<file path="src/rtl/uart_fifo.sv">
// uart_fifo -- UART with a TX FIFO, an RX FIFO and a small register bus.
//
// Ports
//   clk        single clock, all logic on the rising edge
//   reset      asynchronous active-low reset
//   read/write one-cycle bus strobes
//   address    register select (0 TX data, 1 RX data, 2 status, 3 config, 4 thresholds)
//   dataIn     write data
//   readValid  dataOut valid, two cycles after a read strobe
//   dataOut    registered read data
//   txIrq      TX level interrupt (registered)
//   rxIrq      RX level/error interrupt (registered)
//   rx         asynchronous serial input
//   tx         serial output, idles high
module uart_fifo #(
  parameter int unsigned TX_DEPTH    = 16,
  parameter int unsigned RX_DEPTH    = 16,
  parameter logic [15:0] DEFAULT_CPB = 16'd434
) (
  input  logic        clk,
  input  logic        reset,
  input  logic        read,
  input  logic        write,
  input  logic [2:0]  address,
  input  logic [31:0] dataIn,
  output logic        readValid,
  output logic [31:0] dataOut,
  output logic        txIrq,
  output logic        rxIrq,
  input  logic        rx,
  output logic        tx
);

  localparam int unsigned TXAW = $clog2(TX_DEPTH);
  localparam int unsigned RXAW = $clog2(RX_DEPTH);

  typedef enum logic [2:0] {
    TX_IDLE = 3'd0, TX_START = 3'd1, TX_DATA = 3'd2, TX_PARITY = 3'd3, TX_STOP = 3'd4
  } txState_t;

  typedef enum logic [2:0] {
    RX_IDLE = 3'd0, RX_START = 3'd1, RX_DATA = 3'd2, RX_PARITY = 3'd3, RX_STOP = 3'd4
  } rxState_t;

  // Parity bit that makes the total count of ones even (odd=0) or odd (odd=1).
  function automatic logic parityBit(input logic [7:0] d, input logic odd);
    return (^d) ^ odd;
  endfunction

  // Registered bus copies
  logic        readR, writeR;
  logic [2:0]  addrR;
  logic [31:0] dataR;

  // Configuration and sticky status
  logic [15:0] cpb;
  logic [1:0]  parity;
  logic        twoStop, rxIre, txIre;
  logic [7:0]  rxThresh, txThresh;
  logic        txOverflow, parityErrS, frameErrS, rxOverrun;

  // FIFOs: pointers carry one extra wrap bit so full and empty differ
  logic [7:0]  txMem [TX_DEPTH];
  logic [9:0]  rxMem [RX_DEPTH];
  logic [TXAW:0] txWr, txRd;
  logic [RXAW:0] rxWr, rxRd;
  logic        txEmpty, txFull, rxEmpty, rxFull;
  logic [7:0]  txLevel8, rxLevel8;
  logic        txWrite, txAccept, txPop, rxPop, rxAccept;

  // TX engine
  txState_t    txState;
  logic [15:0] txCnt, txCpb;
  logic [7:0]  txShift;
  logic [2:0]  txBitIdx;
  logic        txParEn, txParBit, txTwo, txSecond;
  logic        txBitEnd, txStopDone;

  // RX engine
  rxState_t    rxState;
  logic        rxSync1, rxS, rxPrev;
  logic [15:0] rxCnt, rxCpb, rxHalf;
  logic [7:0]  rxShift;
  logic [2:0]  rxBitIdx;
  logic        rxParEn, rxParOdd, rxParErr;
  logic        rxPushR;
  logic [9:0]  rxPushData;

  logic [15:0] effCpb;
  logic        stsWrite;
  logic [7:0]  rxThEff;
  logic [31:0] rdData;

  assign effCpb   = (cpb < 16'd4) ? 16'd4 : cpb;
  assign stsWrite = writeR && (addrR == 3'd2);
  assign rxThEff  = (rxThresh == 8'd0) ? 8'd1 : rxThresh;

  assign txEmpty = (txWr == txRd);
  assign txFull  = (txWr[TXAW] != txRd[TXAW]) && (txWr[TXAW-1:0] == txRd[TXAW-1:0]);
  assign rxEmpty = (rxWr == rxRd);
  assign rxFull  = (rxWr[RXAW] != rxRd[RXAW]) && (rxWr[RXAW-1:0] == rxRd[RXAW-1:0]);

  assign txBitEnd   = (txCnt == txCpb);
  assign txStopDone = (txState == TX_STOP) && txBitEnd && (!txTwo || txSecond);
  // The engine pops whenever it is about to start a frame.
  assign txPop      = !txEmpty && ((txState == TX_IDLE) || txStopDone);
  assign txWrite    = writeR && (addrR == 3'd0);
  assign txAccept   = txWrite && (!txFull || txPop);
  assign rxPop      = readR && (addrR == 3'd1) && !rxEmpty;
  assign rxAccept   = rxPushR && (!rxFull || rxPop);
  assign rxHalf     = {1'b0, rxCpb[15:1]};

  // Zero-extend FIFO levels to the 8-bit status fields.
  always_comb begin
    txLevel8 = 8'd0;
    rxLevel8 = 8'd0;
    txLevel8[TXAW:0] = txWr - txRd;
    rxLevel8[RXAW:0] = rxWr - rxRd;
  end

  // Capture bus strobes, address and write data once before decode.
  always_ff @(posedge clk or negedge reset) begin
    if (!reset) begin
      readR  <= 1'b0;
      writeR <= 1'b0;
      addrR  <= 3'd0;
      dataR  <= 32'd0;
    end else begin
      readR  <= read;
      writeR <= write;
      addrR  <= address;
      dataR  <= dataIn;
    end
  end

  // Read data multiplexer.
  always_comb begin
    rdData = 32'd0;
    case (addrR)
      3'd1: begin
        if (rxEmpty) begin
          rdData = 32'h8000_0000;
        end else begin
          rdData = {22'd0, rxMem[rxRd[RXAW-1:0]]};
        end
      end
      3'd2: rdData = {rxLevel8, txLevel8, 9'd0, txOverflow, parityErrS, frameErrS,
                      rxOverrun, (txEmpty && (txState == TX_IDLE)), !rxEmpty, !txFull};
      3'd3: rdData = {cpb, 10'd0, parity, twoStop, 1'b0, rxIre, txIre};
      3'd4: rdData = {16'd0, rxThresh, txThresh};
      default: rdData = 32'd0;
    endcase
  end

  // Registered read response; readValid follows the registered strobe.
  always_ff @(posedge clk or negedge reset) begin
    if (!reset) begin
      readValid <= 1'b0;
      dataOut   <= 32'd0;
    end else begin
      readValid <= readR;
      if (readR) begin
        dataOut <= rdData;
      end
    end
  end

  // Configuration and threshold registers.
  always_ff @(posedge clk or negedge reset) begin
    if (!reset) begin
      cpb      <= DEFAULT_CPB;
      parity   <= 2'b00;
      twoStop  <= 1'b0;
      rxIre    <= 1'b0;
      txIre    <= 1'b0;
      rxThresh <= 8'd1;
      txThresh <= 8'd0;
    end else if (writeR && (addrR == 3'd3)) begin
      cpb     <= dataR[31:16];
      parity  <= dataR[5:4];
      twoStop <= dataR[3];
      rxIre   <= dataR[1];
      txIre   <= dataR[0];
    end else if (writeR && (addrR == 3'd4)) begin
      rxThresh <= dataR[15:8];
      txThresh <= dataR[7:0];
    end
  end

  // Sticky error bits; a new event in the same cycle as a clear wins.
  always_ff @(posedge clk or negedge reset) begin
    if (!reset) begin
      txOverflow <= 1'b0;
      parityErrS <= 1'b0;
      frameErrS  <= 1'b0;
      rxOverrun  <= 1'b0;
    end else begin
      txOverflow <= (txWrite && txFull && !txPop) || (txOverflow && !(stsWrite && dataR[6]));
      parityErrS <= (rxPushR && rxPushData[9])   || (parityErrS && !(stsWrite && dataR[5]));
      frameErrS  <= (rxPushR && rxPushData[8])   || (frameErrS  && !(stsWrite && dataR[4]));
      rxOverrun  <= (rxPushR && rxFull && !rxPop) || (rxOverrun && !(stsWrite && dataR[3]));
    end
  end

  // FIFO storage (no reset needed; validity is tracked by the pointers).
  always_ff @(posedge clk) begin
    if (txAccept) begin
      txMem[txWr[TXAW-1:0]] <= dataR[7:0];
    end
    if (rxAccept) begin
      rxMem[rxWr[RXAW-1:0]] <= rxPushData;
    end
  end

  // FIFO pointers.
  always_ff @(posedge clk or negedge reset) begin
    if (!reset) begin
      txWr <= '0;
      txRd <= '0;
      rxWr <= '0;
      rxRd <= '0;
    end else begin
      if (txAccept) txWr <= txWr + 1'b1;
      if (txPop)    txRd <= txRd + 1'b1;
      if (rxAccept) rxWr <= rxWr + 1'b1;
      if (rxPop)    rxRd <= rxRd + 1'b1;
    end
  end

  // TX engine; frame settings are latched when a byte is popped.
  always_ff @(posedge clk or negedge reset) begin
    if (!reset) begin
      txState  <= TX_IDLE;
      txCnt    <= 16'd1;
      txCpb    <= 16'd4;
      txShift  <= 8'd0;
      txBitIdx <= 3'd0;
      txParEn  <= 1'b0;
      txParBit <= 1'b0;
      txTwo    <= 1'b0;
      txSecond <= 1'b0;
      tx       <= 1'b1;
    end else begin
      case (txState)
        TX_IDLE: tx <= 1'b1;
        TX_START: begin
          if (txBitEnd) begin
            txCnt    <= 16'd1;
            txBitIdx <= 3'd0;
            tx       <= txShift[0];
            txState  <= TX_DATA;
          end else begin
            txCnt <= txCnt + 16'd1;
          end
        end
        TX_DATA: begin
          if (txBitEnd) begin
            txCnt <= 16'd1;
            if (txBitIdx == 3'd7) begin
              txSecond <= 1'b0;
              if (txParEn) begin
                tx      <= txParBit;
                txState <= TX_PARITY;
              end else begin
                tx      <= 1'b1;
                txState <= TX_STOP;
              end
            end else begin
              txBitIdx <= txBitIdx + 3'd1;
              tx       <= txShift[txBitIdx + 3'd1];
            end
          end else begin
            txCnt <= txCnt + 16'd1;
          end
        end
        TX_PARITY: begin
          if (txBitEnd) begin
            txCnt   <= 16'd1;
            tx      <= 1'b1;
            txState <= TX_STOP;
          end else begin
            txCnt <= txCnt + 16'd1;
          end
        end
        TX_STOP: begin
          if (txBitEnd) begin
            txCnt <= 16'd1;
            if (txTwo && !txSecond) begin
              txSecond <= 1'b1;
            end else begin
              tx      <= 1'b1;
              txState <= TX_IDLE;
            end
          end else begin
            txCnt <= txCnt + 16'd1;
          end
        end
        default: begin
          tx      <= 1'b1;
          txState <= TX_IDLE;
        end
      endcase
      // Starting a new frame overrides whatever the state above decided.
      if (txPop) begin
        txShift  <= txMem[txRd[TXAW-1:0]];
        txCpb    <= effCpb;
        txParEn  <= (parity == 2'b01) || (parity == 2'b10);
        txParBit <= parityBit(txMem[txRd[TXAW-1:0]], parity == 2'b10);
        txTwo    <= twoStop;
        txCnt    <= 16'd1;
        tx       <= 1'b0;
        txState  <= TX_START;
      end
    end
  end

  // Two-flop synchronizer plus one delayed copy for falling-edge detection.
  always_ff @(posedge clk or negedge reset) begin
    if (!reset) begin
      rxSync1 <= 1'b1;
      rxS     <= 1'b1;
      rxPrev  <= 1'b1;
    end else begin
      rxSync1 <= rx;
      rxS     <= rxSync1;
      rxPrev  <= rxS;
    end
  end

  // RX engine; counts from the detected edge and samples each bit mid-way.
  always_ff @(posedge clk or negedge reset) begin
    if (!reset) begin
      rxState    <= RX_IDLE;
      rxCnt      <= 16'd1;
      rxCpb      <= 16'd4;
      rxShift    <= 8'd0;
      rxBitIdx   <= 3'd0;
      rxParEn    <= 1'b0;
      rxParOdd   <= 1'b0;
      rxParErr   <= 1'b0;
      rxPushR    <= 1'b0;
      rxPushData <= 10'd0;
    end else begin
      rxPushR <= 1'b0;
      case (rxState)
        RX_IDLE: begin
          if (rxPrev && !rxS) begin
            rxCpb    <= effCpb;
            rxParEn  <= (parity == 2'b01) || (parity == 2'b10);
            rxParOdd <= (parity == 2'b10);
            rxParErr <= 1'b0;
            rxCnt    <= 16'd1;
            rxState  <= RX_START;
          end
        end
        RX_START: begin
          if (rxCnt == rxHalf) begin
            rxCnt    <= 16'd1;
            rxBitIdx <= 3'd0;
            // Line back high at mid-start: treat as a glitch.
            rxState  <= rxS ? RX_IDLE : RX_DATA;
          end else begin
            rxCnt <= rxCnt + 16'd1;
          end
        end
        RX_DATA: begin
          if (rxCnt == rxCpb) begin
            rxCnt   <= 16'd1;
            rxShift <= {rxS, rxShift[7:1]};
            if (rxBitIdx == 3'd7) begin
              rxState <= rxParEn ? RX_PARITY : RX_STOP;
            end else begin
              rxBitIdx <= rxBitIdx + 3'd1;
            end
          end else begin
            rxCnt <= rxCnt + 16'd1;
          end
        end
        RX_PARITY: begin
          if (rxCnt == rxCpb) begin
            rxCnt    <= 16'd1;
            rxParErr <= (rxS != parityBit(rxShift, rxParOdd));
            rxState  <= RX_STOP;
          end else begin
            rxCnt <= rxCnt + 16'd1;
          end
        end
        RX_STOP: begin
          if (rxCnt == rxCpb) begin
            rxCnt      <= 16'd1;
            rxPushR    <= 1'b1;
            rxPushData <= {rxParErr && rxParEn, !rxS, rxShift};
            rxState    <= RX_IDLE;
          end else begin
            rxCnt <= rxCnt + 16'd1;
          end
        end
        default: rxState <= RX_IDLE;
      endcase
    end
  end

  // Registered level interrupts.
  always_ff @(posedge clk or negedge reset) begin
    if (!reset) begin
      txIrq <= 1'b0;
      rxIrq <= 1'b0;
    end else begin
      txIrq <= txIre && (txLevel8 <= txThresh);
      rxIrq <= rxIre && ((rxLevel8 >= rxThEff) || rxOverrun || frameErrS || parityErrS);
    end
  end

endmodule

</file>
<file path="config.mk">
export PLATFORM = ihp-sg13g2
export DESIGN_NAME = uart_fifo
export DESIGN_NICKNAME = d
export VERILOG_FILES = /design/src/rtl/uart_fifo.sv
export SDC_FILE = /design/constraint.sdc
export NUM_CORES = 1
export LEC_CHECK = 0
export BUFFER_PORTS_ARGS = -buffer_cell sg13g2_buf_4
export CAP_MARGIN = 15
export CORE_ASPECT_RATIO = 0.5
export CORE_MARGIN = 24
export CORE_UTILIZATION = 47
export CTS_BUF_LIST = sg13g2_buf_4
export CTS_CLUSTER_DIAMETER = 60
export DETAILED_ROUTE_END_ITERATION = 7
export GPL_TIMING_DRIVEN = 1
export PLACE_DENSITY_LB_ADDON = 0.15
export SETUP_SLACK_MARGIN = 0.3
export SYNTH_ARGS = -nofsm -noshare
export SYNTH_HDL_FRONTEND = slang
export SYNTH_SLANG_ARGS = --single-unit
</file>
<file path="constraint.sdc">
create_clock -name clk -period 1.8 [get_ports clk]
set_clock_uncertainty 0.05 [all_clocks]
set_input_delay 0.09 -clock clk [delete_from_list [all_inputs] [get_ports clk]]
set_output_delay 0.09 -clock clk [all_outputs]
set_load 0.005 [all_outputs]
</file>
Word level (Yosys, flattened, before mapping)
Memory sizes are Yosys's and may differ from the RTL's.
Index checks and enable logic that the tools add are counted.

cells by class
  $add $sub $neg = 10
  $lt $le $gt $ge = 4
  equality and inequality tests = 46
  muxes and demuxes = 62
  bitwise operators = 3
  reductions and logical operators = 84

operators with widths
  kind                                                 number
  one-hot mux 32 bit (4 select lines)                  1
  two-way mux 16 bit                                   7
  two-way mux 3 bit                                    21
  one-hot mux 16 bit (3 select lines)                  1
  logical AND 1 bit                                    33
  adder 16 x 1 -> 16 bit, second input constant        2
  == test 16 bit                                       2
  two-way mux 32 bit                                   1
  one-hot mux 3 bit (5 select lines)                   2
  != test 2 bit, second input constant                 13
  two-way mux 1 bit                                    21
  adder 5 x 1 -> 5 bit, second input constant          4
  == test 3 x 2 -> 1 bit, second input constant        6
  != test 3 bit, second input constant                 6
  == test 16 x 15 -> 1 bit                             1
  < comparator 16 x 3 -> 1 bit, second input constant  1
  XOR reduction 8 bit                                  2
  == test 3 bit, second input constant                 5
  zero test 1 bit                                      13
  logical OR 1 bit                                     12
  one-hot mux 3 bit (2 select lines)                   2
  == test 5 bit                                        2
  AND reduction 2 bit                                  5
  AND reduction 5 bit                                  2
  28 further kinds                                     44

storage, ports and cells
  register bits after elaboration = 247
  memory bits (writable) = 288
  output and inout port bits = 36
  word-level logic and storage cells = 257
  memories = 2

memory list
  name   words  width  read ports  clocked after Yosys merged registers in  wr ports  line  RTL
  rxMem  16     10     1           0                                        1         64    logic [9:0] rxMem [RX_DEPTH];
  txMem  16     8      1           0                                        1         63    logic [7:0] txMem [TX_DEPTH];

Depth between registers and ports, before layout
Gate-level depths: netlist of run 1.

  depth after elaboration = 9
  depth in mapped cells = 12
  gate-level depth less buffers = 8

Least setup slack after synthesis of run 1
No wires, ideal clock.

  path kind = reg-to-reg
  from = reg txRd[0]
  to = reg txParBit
  setup time = 127 ps
  arrival = 1658 ps
  setup slack = -36 ps
  cell stages (with the launch flop) = 10
  path buffers = 3
  clock period less this slack = 1836 ps
  path through = dfrbpq_1 > buf_2 > buf_2 > buf_2 > mux4_1 > mux4_1 > xor2_1 > xnor2_1 > xnor2_1 > o21ai_1

between the ends
  cells in the longest elaborated chain, start to end = 3
  elaborated cells between the ends (all ways) = 6
  classes of those cells = eq/ne: 1; bitwise: 1; reduce/logical: 3; memory: 1

ends and longest elaborated chain
  element                                                    line     RTL
  start, declared                                            65       logic [TXAW:0] txWr, txRd;
  start signal, assigned                                     224      if (txPop) txRd <= txRd + 1'b1;
  memory read (16 x 8 bit) or == test 5 bit (tied branches)  n/a
  XOR reduction 8 bit or zero test 1 bit (tied branches)     47, 106
  bitwise XOR 1 bit or logical AND 1 bit (tied branches)     47, 106
  end signal, assigned                                       308      txParBit <= parityBit(txMem[txRd[TXAW-1:0]], parity == 2'b10);
  end, declared                                              76       logic txParEn, txParBit, txTwo, txSecond;

Several ways; a longest one is shown, not always the timed one.
A chain may end at the register's enable or synchronous reset.

Final worst setup path of run 1
  from = reg txCnt[15]
  to = mem txMem[7][4]

between the ends
  cells in the longest elaborated chain, start to end = 9

ends and longest elaborated chain
  element                                  line  RTL
  start, declared                          73    logic [15:0] txCnt, txCpb;
  start signal, assigned                   253   txCnt <= txCnt + 16'd1;
  start signal, assigned                   273   txCnt <= txCnt + 16'd1;
  start signal, assigned                   282   txCnt <= txCnt + 16'd1;
  == test 16 bit                           103   assign txBitEnd = (txCnt == txCpb);
  logical AND 1 bit (2 in series)          104   assign txStopDone = (txState == TX_STOP) && txBitEnd && (!txTwo || txSecond);
  logical OR 1 bit                         106   assign txPop = !txEmpty && ((txState == TX_IDLE) || txStopDone);
  logical AND 1 bit                        106
  logical OR 1 bit                         108   assign txAccept = txWrite && (!txFull || txPop);
  logical AND 1 bit                        108
  two-way mux 1 bit                        207   if (txAccept) begin
  two-way mux 1 bit (not written as such)  208   txMem[txWr[TXAW-1:0]] <= dataR[7:0];
  end, declared                            63

No other way between the ends.

==> results.json, run 1 <==
{
  "synth_cells": 1960,
  "cts-root-buf": "buf_4",
  "dpl_cell_area_um2": 49300,
  "critPathMaxFanout": 8,
  "synth.largest_area_cell": "dfrbpq_1",
  "routed_wl_mm": 86.3,
  "fp.dieH_um": 268,
  "postRouteAntennaNets": 0,
  "firstDrtPassIters": 5,
  "multiInputGateArea_um2": 17400,
  "antenna_cells": 0,
  "rsz0062_at_grt": "true",
  "avgViaCountPerCell": 6.00,
  "num_io_pins": 76,
  "cp.required_ns": 2.10,
  "numCtsBuffers": 85,
  "htree_levels": 4,
  "synth_flop_cell": "dfrbpq_1",
  "die_w_um": 487,
  "synth_area_um2": 45400,
  "max_slew_margin_pct": 87.3,
  "vias": 16300,
  "crit_path_end_kind": "register",
  "dieArea_um2": 130000,
  "grt_pass1_wl_mm": 129,
  "worst_pin_slew_ns": 0.318,
  "path_clk_slew_ns": 0.06,
  "synth_seq_area_share_pct": 57.8,
  "finalCriticalPeriod_ns": 1.78,
  "drv_fanout": 1,
  "cts.path.max_buffers": 3,
  "p_leak_nw": 2860,
  "power.total_mw": 32.2,
  "start_util_pct": 47.9,
  "fmax_mhz": 560,
  "core_area_um2": 94600,
  "nets": 2743,
  "powerDensity_nw_per_um2": 582,
  "wl_per_cell_um": 31.8,
  "well_tap_count": 0,
  "ys_seq_elements": 535,
  "ys_warn_count": 1,
  "maxCapViolations": 0,
  "cts_tree": "done",
  "arrival_ns": 2.09,
  "areaGrowthSynthToFinish_pct": 21.9,
  "globalplace.congestion": 0.469,
  "grt_pass1_vias": 17300,
  "outcome": "finished, violations left",
  "setup-violations-final": 0,
  "drive_above_1_share_pct": 19.1,
  "critPathSlowestCell": "dfrbpq_2",
  "first_iter_violations": 708,
  "seq_area_um2": 26300,
  "critPathMaxStageDelay_ns": 0.21,
  "rows": 57,
  "fin_area_um2": 55300,
  "fillCellCount": 4595,
  "avgSynthCellArea_um2": 23.1,
  "hold_viol": 0,
  "track_usage_pct": 8.35,
  "antenna_found_initial": 1,
  "ys_types": 32,
  "criticalPathCategory": "reg2reg",
  "clk_latency_ns": 0.49,
  "drc": 0,
  "cts.sinks": 535,
  "final.setup.tns_ns": 0,
  "hold_slack_ns": 0.149,
  "drv_slew": 0,
  "min_path_type": "reg2reg",
  "synthTopCellsByArea": "dfrbpq_1, mux2_1, mux4_1, buf_1, o21ai_1",
  "yosysTopAreaCellShare_pct": 57.8,
  "violations": "fanout limit",
  "cp-start-kind": "register",
  "rrSetupSlack_ns": 0.02,
  "grt.overflow.total": 0,
  "grt_start_max_net_pins": 17,
  "peakVddDrop_uv": 15400,
  "hpwlAfterDp_mm": 61.8,
  "path_cells": "xnor2_1 -> nand4_1 -> nor4_2 -> and3_1 -> o21ai_1 -> buf_4 -> nor3_2 -> buf_2 -> nand2_2 -> buf_8 -> mux2_1",
  "finalCritPeriodShare_pct": 99.2,
  "port_buffers": 75
}
## placed cells by master, fill, tap and decap left out, types with 49 or more instances in the layout
cell type / netlist / routed
buf_1: 164 / 246
buf_2: 47 / 94
buf_4: 14 / 193
buf_8: 4 / 63
dfrbpq_1: 535 / 493
dlygate4sd3_1: 0 / 77
inv_1: 52 / 49
mux2_1: 372 / 372
mux4_1: 89 / 89
nand2_1: 89 / 67
nor2_1: 78 / 57
o21ai_1: 107 / 107
tiehi: 1 / 288
xnor2_1: 64 / 64
## final cells by class
cell class / count / area share (%)
flip-flops and latches: 535 / 47.6
multi-input cells: 1143 / 31.5
repair buffers: 598 / 14.1
tie cells: 288 / 3.78
clock buffers: 97 / 2.55
inverters: 52 / 0.529
clock inverters: 3 / 0.0525
## worst paths after layout
path,start,endpoint,depth (start not counted)
hold / removal,rxSync1,rxS,0
hold reg to reg,rxSync1,rxS,0
min in group asynchronous,reset,cpb[12],3
setup reg to reg,txCnt[15],txMem[7][4],11
max in group asynchronous,reset,dataOut[9],5
setup / recovery,txCnt[15],txMem[7][4],11
## worst max-delay path: cells and delay by family, from the launching register on
family	cells	cell delay, ns
compound gates	1	0.07
xor+xnor	1	0.09
simple gates	5	0.75
mux	1	0.13
flops	1	0.21
buf+inv	3	0.33
## layer usage
metal	global-route usage [%]	part of all wire, %	routed length [µm]	up-vias
Metal1	-	-	-	8579
Metal2	19.8	54	46200	7502
Metal3	14.1	45	39100	202
Metal4	0	1.2	1010	6
Metal5	0	0.030	26	-
## through the flow
stage               worst slack [ns]  utilization (%)  std cells
floorplan                     0.0989                -       2247
global placement             -0.0428             52.1       2377
detailed placement           -0.0785             52.1       2377
CTS                           0.0134             56.7       2643
global route                  -0.127             58.4       2716
finish                        0.0152             58.4       2716
## cell usage after synthesis (46+ instances only)
| library cell | n |
|---|---|
| o21ai_1 | 107 |
| mux4_1 | 89 |
| buf_2 | 47 |
| dfrbpq_1 | 535 |
| xnor2_1 | 64 |
| nand3_1 | 46 |
| buf_1 | 164 |
| mux2_1 | 372 |
| a21oi_1 | 57 |
| inv_1 | 52 |
| nor2_1 | 78 |
| nand2_1 | 89 |
## what timing repair did
item	4_1_cts	5_1_grt
endpoints found under the hold margin	59	2
setup buffers	91	71
hold buffers	75	2
setup endpoints to repair	418	432
gates resized for setup	171	164
cloned	0	0
pin swaps	71	83
## cell families after synthesis
kind of cell              after synthesis  synth area share (%)
AOI/OAI and AO/OA                     211                  4.53
xor gates and xnor gates              106                  3.39
muxes                                 461                  22.4
other                                   1                0.0160
and+or+nand+nor                       365                  7.06
DFF                                   535                  57.8
buffers and inverters                 281                  4.85
## sequential cells by signal (all words and copies together) (netlist names), 5 cells and up
register and flops:
rxPushData 10, rxRd 5, txShift 8, txRd 5, rxCpb 16, rxCnt 16
txThresh 8, rxShift 8, txMem 128, txWr 5, rxWr 5, txCnt 16
rxMem 160, txCpb 16, cpb 16, dataR 32, rxThresh 8, dataOut 32
## power breakdown
group / total (mW) / internal, mW / switching [mW]
logic: 8.57 / 5.09 / 3.48
clock network: 4.75 / 2.00 / 2.75
registers: 18.8 / 18.0 / 0.815
total: 32.2 / 25.1 / 7.05
Note: power is estimated with default switching activity, not from simulation.
==> run 2, diff against run 1 <==
--- a/config.mk
+++ b/config.mk
@@ -7,6 +7,8 @@
 export LEC_CHECK = 0
 export BUFFER_PORTS_ARGS = -buffer_cell sg13g2_buf_4
 export CAP_MARGIN = 15
+export CELL_PAD_IN_SITES_DETAIL_PLACEMENT = 0
+export CELL_PAD_IN_SITES_GLOBAL_PLACEMENT = 1
 export CORE_ASPECT_RATIO = 0.5
 export CORE_MARGIN = 24
 export CORE_UTILIZATION = 47
==> run 2 against run 1 <==
Against the previous run: the run ends with fanout limit, setup timing unresolved; highest routed layer unchanged; maximum frequency is 1.9% lower; via count fell by 0.35%; final area about the same; critical endpoint is now txWr[2]; count of clock-buffer cells in the layout is the same; critical path type unchanged.
==> results.json, run 2 (synthesis gave the netlist of run 1 again) <==
{
  "fin_area_um2": 55200,
  "critPathMaxFanout": 6,
  "critPathSlowestCell": "dfrbpq_2",
  "peakVddDrop_uv": 13700,
  "drv_slew": 0,
  "r2r-start": "txCpb[8]",
  "areaGrowthSynthToFinish_pct": 21.8,
  "powerDensity_nw_per_um2": 582,
  "num_io_pins": 76,
  "largest_reg_flops": 160,
  "cts.path.max_buffers": 3,
  "worst_slack_ns": -0.0187,
  "critPathMaxStageDelay_ns": 0.20,
  "track_usage_pct": 8.39,
  "rsz0062_at_grt": "true",
  "crit_path_end_kind": "register",
  "rows": 57,
  "hold_path.startpoint": "rxSync1",
  "port_buffers": 75,
  "worst_pin_slew_ns": 0.299,
  "vias": 16200,
  "grt_pass1_vias": 17300,
  "dpl_worst_slack_ns": -0.116,
  "path_common_cell": "buf_1",
  "maxCapViolations": 0,
  "clk_latency_ns": 0.47,
  "cts_tree": "done",
  "hpwlAfterDp_mm": 63.7,
  "outcome": "finished, violations left",
  "drc": 0,
  "well_tap_count": 0,
  "grt_pass1_wl_mm": 128,
  "r2r_cells": 14,
  "grt.overflow.total": 0,
  "dieArea_um2": 130000,
  "final_cell_mix": "dfrbpq_1, mux2_1, tiehi",
  "power.total_mw": 32.1,
  "fmax_mhz": 550,
  "setup-violations-final": 4,
  "holdPathStages": 0,
  "numCtsBuffers": 85,
  "fp.dieH_um": 268,
  "max_slew_margin_pct": 88.1,
  "fin_util_pct": 58.4,
  "hold_viol": 0,
  "wl_per_cell_um": 31.7,
  "cts-root-buf": "buf_4",
  "finalCritPeriodShare_pct": 101,
  "cp.required_ns": 2.10,
  "criticalPathCategory": "reg2reg",
  "min_to": "rxS",
  "avgViaCountPerCell": 5.95,
  "postRouteAntennaNets": 0,
  "final_common_cell": "dfrbpq_1",
  "routed_wl_mm": 86.6,
  "path_cells": "xnor2_1 -> nand4_1 -> nor4_2 -> and3_2 -> o21ai_1 -> buf_4 -> buf_1 -> nor3_2 -> buf_2 -> buf_1 -> buf_1 -> buf_1 -> buf_2 -> xnor2_1",
  "drive_above_1_share_pct": 18.7,
  "core_area_um2": 94600,
  "first_iter_violations": 697,
  "cp-start-kind": "register",
  "finalCriticalPeriod_ns": 1.82,
  "grt_start_max_net_pins": 17,
  "cts.sinks": 535,
  "min_path_type": "reg2reg",
  "antenna_found_initial": 1,
  "r2r-end": "txWr[2]",
  "htree_levels": 4,
  "dpl_cell_area_um2": 49300,
  "start_util_pct": 47.9,
  "fillCellCount": 4666,
  "firstDrtPassIters": 6,
  "path_clk_slew_ns": 0.06,
  "p_leak_nw": 2850,
  "rrSetupSlack_ns": -0.02,
  "drv_fanout": 1,
  "violations": "fanout limit, setup timing",
  "globalplace.congestion": 0.477,
  "arrival_ns": 2.12,
  "nets": 2757,
  "die_w_um": 487,
  "antenna_cells": 0
}
==> run 2: changes by cell type in the layout (fill, tap and decap cells not counted), sizes merged <==
cell  change
buf      +14
==> run 2: critical path: cells and delay by family, from the launching register on <==
family | cells | cell delay [ns]
compound gates | 1 | 0.08
simple gates | 4 | 0.65
buf+inv | 7 | 0.55
xor+xnor | 2 | 0.17
flops | 1 | 0.20
==> run 2: layout make-up <==
class	count	area, µm²	share of cell area (%)
Clock buffer	97	1410	2.55
Clock inverter	3	29.0	0.0526
Inverter	52	290	0.526
Multi-Input combinational cell	1143	17400	31.5
Sequential cell	535	26300	47.6
Tie cell	288	2090	3.78
Timing Repair Buffer	612	7730	14.0
==> run 2: power breakdown <==
part | total [mW] | switching, mW | internal, mW
registers | 18.9 | 0.841 | 18.0
clock network | 4.73 | 2.73 | 2.00
logic | 8.52 | 3.49 | 5.04
==> run 2: worst max-delay path by stage <==
| stage | start | end | slack (ns) | depth (start not counted) |
|---|---|---|---|---|
| after floorplan | txCnt[2] | txMem[15][0] | 0.1 | 12 |
| final | txCpb[8] | txWr[2] | -0.02 | 14 |
| after detailed placement | txRd[1] | txParBit | -0.12 | 9 |
| after CTS | txCnt[13] | txMem[14][0] | 0.03 | 10 |
| after global routing | txCpb[10] | txWr[1] | -0.12 | 13 |
| after global placement | txRd[1] | txParBit | -0.02 | 9 |
==> run 2: metal layers <==
layer	track usage, %	routed length [µm]	share of wire [%]	vias up
Metal5	0	85	0.098	-
Metal1	-	-	-	8602
Metal2	19.4	45300	52	7465
Metal4	0.0350	1120	1.3	6
Metal3	14.5	40100	46	159
==> run 2: timing repair <==
item	4_1_cts	5_1_grt
hold buffers	74	3
resized for setup	181	194
gates cloned	0	0
endpoints found under the hold margin	52	3
setup endpoints to repair	395	417
pin swaps	53	114
setup buffers	72	85
==> run 2: through the flow <==
stage | TNS (ns) | hold WS (ns) | instances
global route | -7.61 | 0.151 | 2730
detailed placement | -0.176 | 0.132 | 2396
finish | -0.0286 | 0.150 | 2730
CTS | 0 | 0.00202 | 2642
global placement | -0.0225 | 0.132 | 2395
floorplan | 0 | 0.0722 | 2247
==> run 3, diff against run 2 <==
--- a/config.mk
+++ b/config.mk
@@ -17,6 +17,7 @@
 export DETAILED_ROUTE_END_ITERATION = 7
 export GPL_TIMING_DRIVEN = 1
 export PLACE_DENSITY_LB_ADDON = 0.15
+export RECOVER_POWER = 100
 export SETUP_SLACK_MARGIN = 0.3
 export SYNTH_ARGS = -nofsm -noshare
 export SYNTH_HDL_FRONTEND = slang
==> run 3 against run 2 <==
Against the previous run: the flow still finishes with violations (fanout limit, setup timing); flip-flop and latch count unchanged; count of clock-buffer cells in the layout unchanged; highest routed layer unchanged; final area decreased by 1.4%; global-route usage unchanged; critical path depth unchanged; via count increased by 0.92%.
==> results.json, run 3 (synthesis gave the netlist of run 1 again) <==
{
  "outcome": "finished, violations left",
  "violations": "fanout limit, setup timing",
  "critPathMaxStageDelay_ns": 0.20,
  "finalCritPeriodShare_pct": 102,
  "largest_reg_flops": 160,
  "min_path_type": "reg2reg",
  "drc": 0,
  "maxCapViolations": 0,
  "postRouteAntennaNets": 0,
  "final_common_cell": "dfrbpq_1",
  "globalplace.congestion": 0.477,
  "crit_buf_inv": 7,
  "dpl_cell_area_um2": 49300,
  "dieArea_um2": 130000,
  "critPathMaxFanout": 6,
  "path_cells": "xnor2_1 -> nand4_1 -> nor4_2 -> and3_2 -> o21ai_1 -> buf_4 -> buf_1 -> nor3_2 -> buf_2 -> buf_1 -> buf_1 -> buf_1 -> buf_2 -> xnor2_1",
  "r2r-start": "txCpb[8]",
  "cts.path.max_buffers": 3,
  "grt_start_max_net_pins": 17,
  "die_w_um": 487,
  "wl_metal2_mm": 45.1,
  "first_iter_violations": 705,
  "setup-violations-final": 33,
  "cp-start-kind": "register",
  "p_leak_nw": 2850,
  "cp.required_ns": 2.10,
  "rsz0062_at_grt": "true",
  "route.metal4.wl_mm": 1.46,
  "avgViaCountPerCell": 6.00,
  "hold_viol": 0,
  "num_io_pins": 76,
  "track_usage_pct": 8.39,
  "wl_metal3_mm": 40.3,
  "drv_fanout": 1,
  "nets": 2757,
  "startpoint": "txCpb[8]",
  "crit_path_end_kind": "register",
  "hpwlAfterDp_mm": 63.7,
  "cts-root-buf": "buf_4",
  "critPathTopFamily": "simple AND/OR/NAND/NOR gates",
  "critPathSlowestCell": "dfrbpq_2",
  "path_clk_slew_ns": 0.06,
  "grt.overflow.total": 0,
  "port_buffers": 75,
  "path_common_cell": "buf_1",
  "cts.sinks": 535,
  "vias": 16400,
  "hold_path.startpoint": "rxSync1",
  "powerDensity_nw_per_um2": 586,
  "grt_pass1_vias": 17300,
  "firstDrtPassIters": 5,
  "routed_wl_mm": 86.8,
  "drive_above_1_share_pct": 13.1,
  "fmax_mhz": 545,
  "start_util_pct": 47.9,
  "drv_slew": 0,
  "criticalPathCategory": "reg2reg",
  "wl_per_cell_um": 31.8,
  "fin_util_pct": 57.6,
  "fp.dieH_um": 268,
  "cts_tree": "done",
  "arrival_ns": 2.14,
  "peakVddDrop_uv": 13600,
  "clk_latency_ns": 0.49,
  "numCtsBuffers": 85,
  "max_slew_margin_pct": 86.7,
  "antenna_cells": 0,
  "core_area_um2": 94600,
  "worst_pin_slew_ns": 0.333,
  "well_tap_count": 0,
  "areaGrowthSynthToFinish_pct": 20.1,
  "antenna_found_initial": 1,
  "finalCriticalPeriod_ns": 1.84,
  "rows": 57,
  "htree_levels": 4,
  "worst_slack_ns": -0.0361,
  "fin_area_um2": 54500,
  "grt_pass1_wl_mm": 128,
  "final_cell_mix": "dfrbpq_1, mux2_1, buf_1"
}
## run 3: final timing paths
path,end,slack (ns),depth (start not counted)
worst max-delay path,txWr[2],-0.04,14
min in group asynchronous,txWr[3],0.38,2
worst min register to register,rxS,0.15,0
worst min-delay path,rxS,0.15,0
max in group asynchronous,frameErrS,0.37,6
worst max register to register,txWr[2],-0.04,14
## run 3: layer usage
layer | global-route usage (%) | vias to the layer above | share of wire [%]
Metal1 | - | 8605 | -
Metal2 | 19.4 | 7554 | 52
Metal3 | 14.5 | 221 | 46
Metal4 | 0.0350 | 2 | 1.7
Metal5 | 0 | - | 0.016
## run 3: timing repair
item	4_1_cts	5_1_grt
setup endpoints to repair	395	417
gates resized for setup	181	194
setup buffers	72	85
hold endpoints to repair	52	3
pin swaps	53	114
hold buffers	74	3
## run 3: cell type report
| cell class | instances | area [µm²] |
|---|---|---|
| clock buffers | 97 | 1410 |
| multi-input cells | 1143 | 17300 |
| flip-flops and latches | 535 | 26300 |
| clock inverters | 3 | 29.0 |
| inverters | 52 | 290 |
| fillers | 4753 | 40100 |
| tie cells | 288 | 2090 |
| repair buffers | 612 | 7080 |
## run 3: power by group
part / total (mW) / internal [mW] / switching [mW]
combinational: 8.34 / 4.88 / 3.45
clock: 4.73 / 2.00 / 2.73
sequential: 18.9 / 18.0 / 0.829
## run 3: worst reg2reg max path, delay by kind of cell, from the launching register on
kind | cells | stage delay [ns]
flops | 1 | 0.20
xor+xnor | 2 | 0.17
simple gates | 4 | 0.66
buf+inv | 7 | 0.55
compound gates | 1 | 0.08
## run 3: metrics by stage
step / cells / worst slack [ns] / hold slack [ns] / TNS [ns] / power, mW
final: 2730 / -0.0361 / 0.149 / -0.260 / 31.9
after floorplan: 2247 / 0.0989 / 0.0722 / 0 / 24.3
after global placement: 2395 / -0.0225 / 0.132 / -0.0225 / 25.9
after detailed placement: 2396 / -0.116 / 0.132 / -0.176 / 26.0
after CTS: 2642 / 0.0328 / 0.00202 / 0 / 31.3
after global routing: 2730 / -0.123 / 0.163 / -9.60 / 33.1
